File: src/rtl/phase_seq_pkg.sv
// Shared definitions for the phase sequencer.
//   state_e      : sequencer state with its fixed 3-bit debug encoding
//   lamp_decode  : per-phase lamp drive {red, yellow, green} for a state/phase pair
//   next_phase   : round-robin successor with optional skipping of phases without demand
package phase_seq_pkg;

  localparam int unsigned MaxPhases = 8;

  typedef enum logic [2:0] {
    StGreenBase = 3'd0,
    StGreenExt  = 3'd1,
    StYellow    = 3'd2,
    StAllRed    = 3'd3,
    StWalk      = 3'd4
  } state_e;

  // Returns {red, yellow, green} for phase q while phase p is active in state st.
  // Exactly one bit is ever set, so each head shows a single lamp.
  function automatic logic [2:0] lamp_decode(state_e st, logic [2:0] p, logic [2:0] q);
    logic [2:0] lamp;
    lamp = 3'b100;
    if (p == q) begin
      case (st)
        StGreenBase, StGreenExt: lamp = 3'b001;
        StYellow:                lamp = 3'b010;
        default:                 lamp = 3'b100;
      endcase
    end
    return lamp;
  endfunction

  // Successor of phase p among num phases. Phase 0 always terminates the search,
  // so the result is defined even with no demand anywhere.
  function automatic int unsigned next_phase(logic [2:0] p, logic [MaxPhases-1:0] demand,
                                             logic skip, int unsigned num);
    int unsigned q;
    logic        done;
    q    = int'(p);
    done = 1'b0;
    for (int unsigned i = 0; i < MaxPhases; i++) begin
      if (!done) begin
        q = (q + 1 >= num) ? 0 : q + 1;
        if (q == 0 || !skip || demand[q]) done = 1'b1;
      end
    end
    return q;
  endfunction

endpackage

File: src/rtl/interval_timer.sv
// Interval down-counter for the phase sequencer.
//   clk_i      : system clock
//   load_i     : load cnt with max(load_val_i, 1); has priority over tick_i
//   load_val_i : interval length in ticks
//   tick_i     : timebase enable; cnt only moves on tick
//   expired_o  : tick arriving with cnt == 1 (the last tick of the interval)
module interval_timer #(
  parameter int unsigned TIMER_W = 8
) (
  input  logic               clk_i,
  input  logic               load_i,
  input  logic [TIMER_W-1:0] load_val_i,
  input  logic               tick_i,
  output logic               expired_o
);

  logic [TIMER_W-1:0] cnt_q, cnt_d;

  always_comb begin
    cnt_d = cnt_q;
    if (load_i) begin
      // A zero interval behaves as one tick.
      cnt_d = (load_val_i == '0) ? TIMER_W'(1) : load_val_i;
    end else if (tick_i && (cnt_q > TIMER_W'(1))) begin
      cnt_d = cnt_q - TIMER_W'(1);
    end
  end

  assign expired_o = tick_i && (cnt_q == TIMER_W'(1));

  // The owner asserts load_i during reset, so no separate reset is needed here.
  always_ff @(posedge clk_i) begin
    cnt_q <= cnt_d;
  end

endmodule

File: src/rtl/phase_sequencer.sv
// Round-robin signal phase sequencer.
// Each phase runs green-base, optional sensor-extended green, yellow and all-red clearance;
// a latched pedestrian request is served as a WALK interval after clearance of WALK_PHASE.
// Ports:
//   clk, sys_reset (sync, active-high), tick (timebase enable)
//   prg_sync_in    : reprogram pulse, restarts at phase 0 keeping the walk request
//   sensor_sync_in : per-phase vehicle presence
//   walk_req       : pedestrian request pulse
//   base/ext/yel/clear/walk_time : interval lengths in ticks, sampled at state entry
//   red/yellow/green : registered per-phase lamp drives
//   walk, walk_ack   : walk lamp and one-cycle pulse on WALK entry
//   phase_idx, busy_state : current phase and state encoding
module phase_sequencer
  import phase_seq_pkg::*;
#(
  parameter int unsigned NUM_PHASES = 2,
  parameter int unsigned TIMER_W    = 8,
  parameter int unsigned WALK_PHASE = 0,
  parameter int unsigned SKIP_EMPTY = 1
) (
  input  logic                          clk,
  input  logic                          sys_reset,
  input  logic                          tick,
  input  logic                          prg_sync_in,
  input  logic [NUM_PHASES-1:0]         sensor_sync_in,
  input  logic                          walk_req,
  input  logic [TIMER_W-1:0]            base_time,
  input  logic [TIMER_W-1:0]            ext_time,
  input  logic [TIMER_W-1:0]            yel_time,
  input  logic [TIMER_W-1:0]            clear_time,
  input  logic [TIMER_W-1:0]            walk_time,
  output logic [NUM_PHASES-1:0]         red,
  output logic [NUM_PHASES-1:0]         yellow,
  output logic [NUM_PHASES-1:0]         green,
  output logic                          walk,
  output logic                          walk_ack,
  output logic [$clog2(NUM_PHASES)-1:0] phase_idx,
  output logic [2:0]                    busy_state
);

  localparam int unsigned PhW = $clog2(NUM_PHASES);

  state_e                state_q, state_d;
  logic [PhW-1:0]        phase_q, phase_d, next_p;
  logic [NUM_PHASES-1:0] demand_q, demand_d;
  logic                  walk_latch_q, walk_latch_d;
  logic [NUM_PHASES-1:0] red_q, red_d, yellow_q, yellow_d, green_q, green_d;
  logic                  walk_q, walk_d, walk_ack_q;
  logic                  restart, expired, load, in_green, enter_walk, enter_green;
  logic [TIMER_W-1:0]    load_val;
  logic [2:0]            lamp;

  assign next_p = PhW'(next_phase(3'(phase_q), 8'(demand_q), SKIP_EMPTY != 0, NUM_PHASES));

  interval_timer #(
    .TIMER_W(TIMER_W)
  ) u_timer (
    .clk_i     (clk),
    .load_i    (load),
    .load_val_i(load_val),
    .tick_i    (tick),
    .expired_o (expired)
  );

  // Next state, phase and timer load.
  always_comb begin
    state_d = state_q;
    phase_d = phase_q;
    restart = sys_reset | prg_sync_in;
    if (expired) begin
      case (state_q)
        StGreenBase: state_d = sensor_sync_in[phase_q] ? StGreenExt : StYellow;
        StGreenExt:  state_d = StYellow;
        StYellow:    state_d = StAllRed;
        StAllRed: begin
          if ((phase_q == PhW'(WALK_PHASE)) && walk_latch_q) begin
            state_d = StWalk;
          end else begin
            state_d = StGreenBase;
            phase_d = next_p;
          end
        end
        StWalk: begin
          state_d = StGreenBase;
          phase_d = next_p;
        end
        default: begin
          state_d = StGreenBase;
          phase_d = '0;
        end
      endcase
    end
    // Restart aborts mid-interval with no yellow run-out.
    if (restart) begin
      state_d = StGreenBase;
      phase_d = '0;
    end

    load = restart | expired;
    case (state_d)
      StGreenBase: load_val = base_time;
      StGreenExt:  load_val = ext_time;
      StYellow:    load_val = yel_time;
      StAllRed:    load_val = clear_time;
      StWalk:      load_val = walk_time;
      default:     load_val = base_time;
    endcase
  end

  assign in_green    = (state_q == StGreenBase) || (state_q == StGreenExt);
  assign enter_walk  = (state_d == StWalk) && (state_q != StWalk);
  assign enter_green = !restart && expired && (state_d == StGreenBase);

  // Demand and walk latches.
  always_comb begin
    demand_d = demand_q;
    for (int unsigned q = 0; q < NUM_PHASES; q++) begin
      if (sensor_sync_in[q] && !(in_green && (phase_q == PhW'(q)))) demand_d[q] = 1'b1;
      // Clear applied after set so that clear wins on a collision.
      if (enter_green && (phase_d == PhW'(q))) demand_d[q] = 1'b0;
    end
    if (prg_sync_in) demand_d = '0;
    // Set after clear: a request on the entry cycle is kept for the next round.
    walk_latch_d = (walk_latch_q & ~enter_walk) | walk_req;
  end

  // Lamps follow the next state so they change on the same edge as the state.
  always_comb begin
    red_d    = '0;
    yellow_d = '0;
    green_d  = '0;
    lamp     = 3'b100;
    for (int unsigned q = 0; q < NUM_PHASES; q++) begin
      lamp        = lamp_decode(state_d, 3'(phase_d), 3'(q));
      red_d[q]    = lamp[2];
      yellow_d[q] = lamp[1];
      green_d[q]  = lamp[0];
    end
    walk_d = (state_d == StWalk);
  end

  always_ff @(posedge clk) begin
    if (sys_reset) begin
      state_q      <= StGreenBase;
      phase_q      <= '0;
      demand_q     <= '0;
      walk_latch_q <= 1'b0;
      walk_ack_q   <= 1'b0;
      walk_q       <= 1'b0;
    end else begin
      state_q      <= state_d;
      phase_q      <= phase_d;
      demand_q     <= demand_d;
      walk_latch_q <= walk_latch_d;
      walk_ack_q   <= enter_walk;
      walk_q       <= walk_d;
    end
    // During reset these decode to green[0] with red elsewhere.
    red_q    <= red_d;
    yellow_q <= yellow_d;
    green_q  <= green_d;
  end

  assign red        = red_q;
  assign yellow     = yellow_q;
  assign green      = green_q;
  assign walk       = walk_q;
  assign walk_ack   = walk_ack_q;
  assign phase_idx  = phase_q;
  assign busy_state = state_q;

endmodule

File: config.mk
export PLATFORM = ihp-sg13g2
export DESIGN_NAME = phase_sequencer
export DESIGN_NICKNAME = d
export VERILOG_FILES = /design/src/rtl/phase_seq_pkg.sv /design/src/rtl/interval_timer.sv /design/src/rtl/phase_sequencer.sv
export SDC_FILE = /design/constraint.sdc
export NUM_CORES = 1
export LEC_CHECK = 0
export BUFFER_PORTS_ARGS = -buffer_cell sg13g2_buf_2
export CORE_MARGIN = 20
export CORE_UTILIZATION = 55
export DETAILED_ROUTE_END_ITERATION = 8
export PLACE_DENSITY_LB_ADDON = 0.05
export SYNTH_ARGS = -nofsm -noshare
export SYNTH_HDL_FRONTEND = slang
export SYNTH_SLANG_ARGS = --single-unit
File: constraint.sdc
create_clock -name clk -period 3.2 [get_ports clk]
set_clock_uncertainty 0.1 [all_clocks]
set_input_delay 0.48 -clock clk [delete_from_list [all_inputs] [get_ports clk]]
set_output_delay 0.48 -clock clk [all_outputs]
set_load 0.05 [all_outputs]
# ---- Word level (Yosys, flattened, before mapping)
# Index checks and enable logic that the tools add are counted.
dict set report op_classes {
  reduce_logical 38
  add_sub_neg 9
  n_eq_ne 10
  n_lt_le_gt_ge 17
  mux 58
  n_bitwise 7
}
# op n
set op_table {}
lappend op_table {{>= comparator 32 x 2 -> 1 bit, second input constant} 8}
lappend op_table {{2-to-1 mux 32 bit} 8}
lappend op_table {{logical NOT 32 bit} 7}
lappend op_table {{adder 32 x 1 -> 32 bit, second input constant} 5}
lappend op_table {{< comparator 32 x 4 -> 1 bit, second input constant} 4}
lappend op_table {{one-hot mux 8 bit (4 select lines)} 1}
lappend op_table {{2-to-1 mux 1 bit} 27}
lappend op_table {{2-to-1 mux 8 bit} 3}
lappend op_table {{binary-select mux 1 bit (select 3 bit)} 7}
lappend op_table {{2-to-1 mux 3 bit} 5}
lappend op_table {{equality test 3 x 2 -> 1 bit, second input constant} 4}
lappend op_table {{logical AND 1 bit} 12}
lappend op_table {{one-hot mux 3 bit (4 select lines)} 1}
lappend op_table {{OR reduction 3 bit} 3}
lappend op_table {{equality test 8 x 1 -> 1 bit, second input constant} 1}
lappend op_table {{> comparator 8 x 1 -> 1 bit, second input constant} 1}
lappend op_table {{logical NOT 8 bit} 1}
lappend op_table {{logical OR 1 bit} 8}
lappend op_table {{2-to-1 mux 4 bit} 2}
lappend op_table {{subtractor 8 x 1 -> 8 bit, second input constant} 1}
lappend op_table {{equality test 3 x 1 -> 1 bit, second input constant} 2}
lappend op_table {{equality test 3 bit, second input constant} 2}
lappend op_table {{logical NOT 3 bit} 2}
lappend op_table {{one-hot mux 3 bit (2 select lines)} 1}
lappend op_table {{other kinds (16)} 23}
dict set report word_totals {
  inputBits 47
  reg_bits 23
  elab_cells 153
}

# ---- Longest topological paths before layout
# Gate-level depths: netlist of run 1.
dict set report logic_depth {
  ltp_word 42
  depth_mapped 10
}

# ---- Hierarchy
# A second synthesis of run 1 with hierarchy kept.
dict set report hier_totals {
  hier_cells 201
  area_unflattened_um2 2799.1
}
# mod cells_each area_each_um2 seq_area_each_um2 n_inst
set by_module_without_submodules {}
lappend by_module_without_submodules {phase_sequencer 138 1864.8 685.8 1}
lappend by_module_without_submodules {interval_timer 63 934.3 391.9 1}

# ---- Worst setup path after synthesis of run 1
# OpenSTA, ideal clock, no wires.
dict set report synth_path {
  kind {input to register}
  from {input sys_reset}
  to {register u_timer.cnt_q[0]}
  setup_ps 128
  slack_ps 1421
  stages 9
  arrival_ps 1551
  n_path_buf 1
  path_cell_list {nor3_2 -> nand4_1 -> nor2_2 -> a221oi_1 -> buf_4 -> a221oi_1 -> nand3b_1 -> or4_1 -> o21ai_1}
}
dict set report synth_between {
  elab_chain_len 7
}
# item line
set synth_rtl {}
lappend synth_rtl {{start, declared} phase_sequencer.sv:22} ;# input logic sys_reset,
lappend synth_rtl {{OR 1 bit *} phase_sequencer.sv:69} ;# restart = sys_reset | prg_sync_in;
lappend synth_rtl {{2-to-1 mux 3 bit} phase_sequencer.sv:94} ;# if (restart) begin
lappend synth_rtl {{equality test 3 bit, or another cell as far along} phase_sequencer.sv:100} ;# case (state_d)
lappend synth_rtl {{one-hot mux 8 bit (4 select lines)} phase_sequencer.sv:100}
lappend synth_rtl {{logical NOT 8 bit} interval_timer.sv:23} ;# cnt_d = (load_val_i == '0) ? TIMER_W'(1) : load_val_i;
lappend synth_rtl {{2-to-1 mux 8 bit} interval_timer.sv:23}
lappend synth_rtl {{2-to-1 mux 8 bit} interval_timer.sv:21} ;# if (load_i) begin
lappend synth_rtl {{end signal, assigned} interval_timer.sv:33} ;# cnt_q <= cnt_d;
lappend synth_rtl {{end, declared} interval_timer.sv:17} ;# logic [TIMER_W-1:0] cnt_q, cnt_d;
# Every way passes the cells marked *; elsewhere a longest branch is shown, timed or not.
# A chain may end at the register's enable or synchronous reset.

# ---- Final worst setup path of run 1
dict set report layout_path {
  from {register u_timer.cnt_q[4]}
  to {register u_timer.cnt_q[0]}
}
dict set report layout_between {
  elab_chain_len 9
}
# item line
set layout_rtl {}
lappend layout_rtl {{equality test 8 x 1 -> 1 bit} interval_timer.sv:29} ;# assign expired_o = tick_i && (cnt_q == TIMER_W'(1));
lappend layout_rtl {{logical AND 1 bit} interval_timer.sv:29}
lappend layout_rtl {{2-to-1 mux 3 bit} phase_sequencer.sv:70} ;# if (expired) begin
lappend layout_rtl {{2-to-1 mux 3 bit} phase_sequencer.sv:94}
lappend layout_rtl {{equality test 3 bit, or another cell as far along} phase_sequencer.sv:100}
lappend layout_rtl {{one-hot mux 8 bit (4 select lines)} phase_sequencer.sv:100}
lappend layout_rtl {{logical NOT 8 bit} interval_timer.sv:23}
lappend layout_rtl {{2-to-1 mux 8 bit} interval_timer.sv:23}
lappend layout_rtl {{2-to-1 mux 8 bit} interval_timer.sv:21}
# Parallel ways exist; a longest one is shown, timed or not.

==> key figures, run 1 <==
Run status
  – Status: completed

Worst setup path
  – Slowest CP cell: nand4_1
  – Critical Path Sink Type: flop
  – CP cell instances: nor4_2, nand4_1, buf_1, nand4_1, a221oi_1, buf_1, a221oi_1, nand3b_1, or4_1, o21ai_1
  – Worst EP required: between 3000 and 4000 ps
  – Crit start category: flop
  – WS Path Type: flop to flop
  – Worst EP arrival: around 2200 ps
  – Crit-path max cell delay: about 400 ps
  – Crit-path max FO: 8

Layout
  – Register Area: 0.00108 mm2
  – Post-Layout Cell Count: 282
  – Share of post-route cells with drive strength above 1: 0.241
  – Area of the multi-input gates: 0.00155 mm2
  – Most common cell after layout, fill and taps aside: buf_2
  – Nets@finish: 329
  – Commonest cells after routing, fill and taps aside: 58 x buf_2, 26 x nand2_1, 22 x dfrbpq_1, 22 x tiehi, 20 x o21ai_1
  – Fill count: 243
  – Area delta synth->final: 26.3%
  – ANT cells: 0

STA
  – Fin Setup TNS: 0 ps
  – Max-fanout violation count: 0
  – Period minus WS final: 2180 ps
  – Least-Margin Pin Slew: 427 ps
  – RSZ-0062 raised after global routing: no
  – Final setup viols: 0
  – Slew headroom: 0.830
  – Max Slew Vio Count: 0
  – Max Freq: 458 MHz
  – Final setup margin: 1020 ps
  – Final Hold Fails: 0
  – Period utilization: 0.683

Drt
  – Average wire per standard cell: 22.1 um
  – Final wirelength: 6240 um
  – Routed Antenna Nets: 0
  – Drc violations: 0
  – Drt first pass iters: 4
  – Initial drt markers: 95
  – Vias per cell: about 5.6
  – Vias: roughly 1600

Place
  – Pre-CTS setup slack: 964 ps
  – Final GP Congestion: between 0.5 and 0.6
  – Placed Instances: about 280
  – Detailed Place HPWL: 5110 um
  – Port Buffer Count: between 50 and 60

CTS
  – # resized after CTS: 0
  – Worst-path clk slew: roughly 50 ps
  – H-tree levels: 2
  – Hold-fix buffers, CTS: 0
  – Clock Latency Late Sink: between 150 and 200 ps
  – Longest Clk Path Bufs: 2
  – # clock sinks: 22
  – CTS buffer count: 5
  – CTS tree: done
  – Post-CTS Setup Repair Bufs: 0
  – Root buffer cell: buf_4

Global route
  – Antenna violations before repair: 0
  – GR Overflow Total: 0
  – First-pass GRT wire length: 9900 um
  – Largest net degree at the start of global routing: 9
  – Vias in the first global route: about 1700
  – Total track usage: 0.0717

Power
  – Max rail drop VDD: 1.16 mV
  – Pwr dens: around 160 mW/mm2
  – LEAKAGE: 99.8 nW

Min path
  – Hold WC Path Type: flop to flop

Job
  – MaxCap Viol Count: 0

Logic synthesis
  – Top cells by area, synth: dfrbpq_1 39%, nand2_1 6.7%, o21ai_1 6.5%, mux2_1 4.5%, a21oi_1 4.2%
  – Cells after Synth: 196
  – Post-Syn Area per Cell: 14.3 um2
  – Syn. warnings: 1
  – Mapped Area: ~0.0028 mm2
  – Post-synth top area share: 0.385
  – Distinct cells, synth: 30
  – Flops & latches, synth: 22
  – Register area share after synthesis: 0.385
  – Synth area leader: dfrbpq_1

Die
  – Die width: 111 um
  – IO Pins: 59
  – Rows: 18
  – Total core area: 0.00483 mm2
  – Initial core utilization: 0.579
  – N_taps: 0
  – Die Footprint: ~0.012 mm2
  – Die height: 111 um
==> worst paths after layout <==
check	from	end	slack (ps)	cells past startpoint
worst max-delay path	u_timer.cnt_q[4]$_DFFE_PP_	u_timer.cnt_q[0]$_DFFE_PP_	1020	10
worst min-delay path	demand_q[1]$_SDFFE_PP0P_	demand_q[1]$_SDFFE_PP0P_	210	2
worst max register to register	u_timer.cnt_q[4]$_DFFE_PP_	u_timer.cnt_q[0]$_DFFE_PP_	1020	10
worst min register to register	demand_q[1]$_SDFFE_PP0P_	demand_q[1]$_SDFFE_PP0P_	210	2
==> kinds of logic after synthesis <==
logic type	share of synthesized area
AND/OR/NAND/NOR	0.303
AO/OA/AOI/OAI	0.205
flip-flops	0.385
buffers and inverters	0.0590
multiplexers	0.0454
other	0.00259
==> metal layers <==
metal	up-vias	part of all wire	track usage	routed length, um
Metal1	875	-	-	-
Metal2	692	0.49	0.174	3080
Metal3	18	0.49	0.119	3090
Metal4	0	0.012	0	78
Metal5	-	0	0	0
==> through the flow <==
stage / utilization / cell area, um2 / total power (W) / hold slack [ps]
floorplan: - / 2950 / 0.000422 / 170
global placement: 0.714 / 3450 / 0.000449 / 194
detailed placement: 0.714 / 3450 / 0.000450 / 198
CTS: 0.731 / 3530 / 0.000568 / 211
global route: 0.731 / 3530 / 0.000584 / 218
finish: 0.731 / 3530 / 0.000567 / 206
==> critical path, delay by kind of cell, from the launching register on <==
kind,cells,cell delay [ps]
AND/OR/NAND/NOR,5,950
AO/OA/AOI/OAI,3,440
buffers and inverters,2,370
flip-flops,1,210
==> synth_stat cells (all sizes together) <==
cell    instances
nand2          26
dfrbpq         22
o21ai          20
a21oi          13
buf            13
nor2           12
a22oi          10
and2            8
inv             8
nand4           8
a221oi          7
mux2            7
nand3           7
nor3            7
a21o            5
nor4            5
nor2b           4
and4            3
nand2b          3
and3            2
or2             2
nand3b          1
or3             1
or4             1
tiehi           1
==> sequential cells by signal, summed over array words and instances, names as in the netlist <==
| register | flops |
|---|---|
| demand_q | 1 |
| red | 2 |
| walk_latch_q | 1 |
| yellow | 2 |
| u_timer.cnt_q | 8 |
| green | 2 |
| walk_ack | 1 |
| phase_idx | 1 |
| busy_state | 3 |
| walk | 1 |
==> power breakdown <==
part	switching [W]	internal, W
registers	0.00000681	0.000379
logic	0.0000301	0.0000304
clock network	0.0000605	0.0000594
total	0.0000975	0.000469
==> cell type report <==
type,count,share of cell area
clock buffers,5,0.0205
flip-flops and latches,22,0.305
clock inverters,2,0.00308
repair buffers,71,0.176
inverters,8,0.0123
tie cells,22,0.0452
multi-input cells,152,0.438
Note: power is estimated with default switching activity, not from simulation.
==> run 2: changes to the inputs <==
--- a/config.mk
+++ b/config.mk
@@ -6,8 +6,9 @@
 export NUM_CORES = 1
 export LEC_CHECK = 0
 export BUFFER_PORTS_ARGS = -buffer_cell sg13g2_buf_2
+export CORE_ASPECT_RATIO = 0.75
 export CORE_MARGIN = 20
-export CORE_UTILIZATION = 55
+export CORE_UTILIZATION = 47
 export DETAILED_ROUTE_END_ITERATION = 8
 export PLACE_DENSITY_LB_ADDON = 0.05
 export SYNTH_ARGS = -nofsm -noshare
==> constraint.sdc (replaced) <==
create_clock -name clk -period 2 [get_ports clk]
set_clock_uncertainty 0.1 [all_clocks]
set_input_delay 0.3 -clock clk [delete_from_list [all_inputs] [get_ports clk]]
set_output_delay 0.3 -clock clk [all_outputs]
set_load 0.05 [all_outputs]
==> key figures, run 2 (synthesis results as in run 1) <==
CTS
  – # clock sinks: 22
  – CTS tree: done
  – Root buffer cell: buf_4
  – Worst-path clk slew: 50 ps
  – Longest Clk Path Bufs: 2
  – Clock Latency Late Sink: 190 ps
  – Hold-fix buffers, CTS: 0
  – CTS buffer count: 5
  – H-tree levels: 2

STA
  – Period minus WS final: 1850 ps
  – Least-Margin Pin Slew: ~260 ps
  – Period utilization: 0.925
  – Max-fanout violation count: 0
  – Final Hold Fails: 0
  – Final setup viols: 0
  – Slew headroom: 0.898
  – Max Freq: between 500 and 600 MHz
  – Max Slew Vio Count: 0

Worst setup path
  – Worst EP required: roughly 2000 ps
  – Critical Path Sink Type: flop
  – Crit-path max cell delay: between 200 and 300 ps
  – Slowest CP cell: and4_1
  – WS Path Type: flop to flop
  – Crit-path max FO: 7
  – Cell mode on critical path: buf_1
  – Crit start category: flop
  – Worst EP arrival: 1800 ps
  – CP cell instances: nor4_2, and4_1, nand3_1, a221oi_1, buf_2, buf_1, nand2_1, nand4_1, buf_1, o21ai_1, a22oi_1

Die
  – Total core area: 0.00537 mm2
  – Die height: between 100 and 150 um
  – Rows: 16
  – Die Footprint: 0.0138 mm2
  – N_taps: 0
  – Die width: about 130 um
  – IO Pins: 59
  – Initial core utilization: 0.521

Drt
  – Routed Antenna Nets: 0
  – Average wire per standard cell: 23.0 um
  – Initial drt markers: between 60 and 70
  – Vias per cell: ~5.7
  – Final wirelength: 6750 um
  – Drt first pass iters: 4
  – Vias: 1682
  – Drc violations: 0

Job
  – MaxCap Viol Count: 0

Global route
  – Antenna violations before repair: 0
  – GR Overflow Total: 0
  – Vias in the first global route: 1822
  – Largest net degree at the start of global routing: 9
  – Total track usage: 0.0710
  – First-pass GRT wire length: 10800 um

Layout
  – Area delta synth->final: 29.2%
  – Fill count: 292
  – Commonest cells after routing, fill and taps aside: 60 x buf_2, 26 x nand2_1, 22 x dfrbpq_1, 22 x tiehi, 22 x buf_1
  – Most common cell after layout, fill and taps aside: buf_2
  – Share of post-route cells with drive strength above 1: 0.239
  – Max reg flops: 8
  – Post-Layout Cell Count: 293
  – Final core occ: 0.673
  – Biggest register: u_timer.cnt_q
  – Nets@finish: 340
  – ANT cells: 0

Place
  – Placed Instances: 284
  – Port Buffer Count: 58
  – Detailed Place HPWL: between 5000 and 6000 um
  – Final GP Congestion: 0.615

Min path
  – Hold WC Path Type: primary input to flop

Run status
  – Status: completed

Power
  – LEAKAGE: 127 nW
  – Pwr dens: 251 mW/mm2
  – Max rail drop VDD: between 3 and 4 mV
-- run 2: cell count changes in the layout (fill, tap and decap cells not counted), sizes merged --
cell	before	now
buf	76	87
-- run 2: critical path, delay by kind of cell, from the launching register on --
family / cells / cell delay, ps
AND/OR/NAND/NOR: 5 / 740
buffers and inverters: 3 / 360
AO/OA/AOI/OAI: 3 / 330
flip-flops: 1 / 200
-- run 2: layer usage --
| layer | track usage | vias to the layer above | part of all wire | wire length (um) |
|---|---|---|---|---|
| Metal4 | 0.00174 | 0 | 0.017 | 117 |
| Metal3 | 0.149 | 37 | 0.59 | 3950 |
| Metal1 | - | 901 | - | - |
| Metal5 | 0 | - | 0 | 0 |
| Metal2 | 0.130 | 744 | 0.40 | 2680 |
-- run 2: through the flow --
| stage | power (W) | worst slack, ps | cell area, um2 | hold WS (ps) | setup TNS [ps] |
|---|---|---|---|---|---|
| 5_1_grt | 0.000942 | -10.4 | 3620 | 164 | -18.8 |
| 2_1_floorplan | 0.000674 | 340 | 2950 | 170 | 0 |
| 4_1_cts | 0.000913 | 30.1 | 3600 | 164 | 0 |
| 6_report | 0.000908 | 151 | 3620 | 170 | 0 |
| 3_3_place_gp | 0.000721 | 94.5 | 3510 | 190 | 0 |
| 3_5_place_dp | 0.000722 | 47.3 | 3510 | 192 | 0 |
-- run 2: what timing repair did --
| item | CTS | global route |
|---|---|---|
| setup endpoints to repair | 0 | 7 |
| resized for setup | 0 | 0 |
| setup buffers | 0 | 2 |
-- run 2: path summary, 6_finish.rpt --
kind / to / startpoint / slack, ps / depth (start not counted)
worst max-delay path: u_timer.cnt_q[3]$_DFFE_PP_ / u_timer.cnt_q[5]$_DFFE_PP_ / 150 / 11
worst min register to register: demand_q[1]$_SDFFE_PP0P_ / demand_q[1]$_SDFFE_PP0P_ / 200 / 2
worst min-delay path: walk_latch_q$_SDFF_PP0_ / sys_reset / 170 / 2
worst max register to register: u_timer.cnt_q[3]$_DFFE_PP_ / u_timer.cnt_q[5]$_DFFE_PP_ / 150 / 11
-- run 2: cell type report --
class / count / area (um2) / share of cell area
multi-input combinational: 152 / 1550 / 0.428
sequential: 22 / 1080 / 0.298
inverter: 8 / 43.5 / 0.0120
timing repair buffer: 82 / 704 / 0.195
clock inverter: 2 / 10.9 / 0.00301
clock buffer: 5 / 72.6 / 0.0201
tie: 22 / 160 / 0.0442
-- run 2: report_power, final --
group          switching [W]   total, W  internal, W
clock              0.0000955   0.000191    0.0000951
combinational      0.0000501  0.0000998    0.0000497
sequential         0.0000109   0.000618     0.000607
total               0.000156   0.000908     0.000752
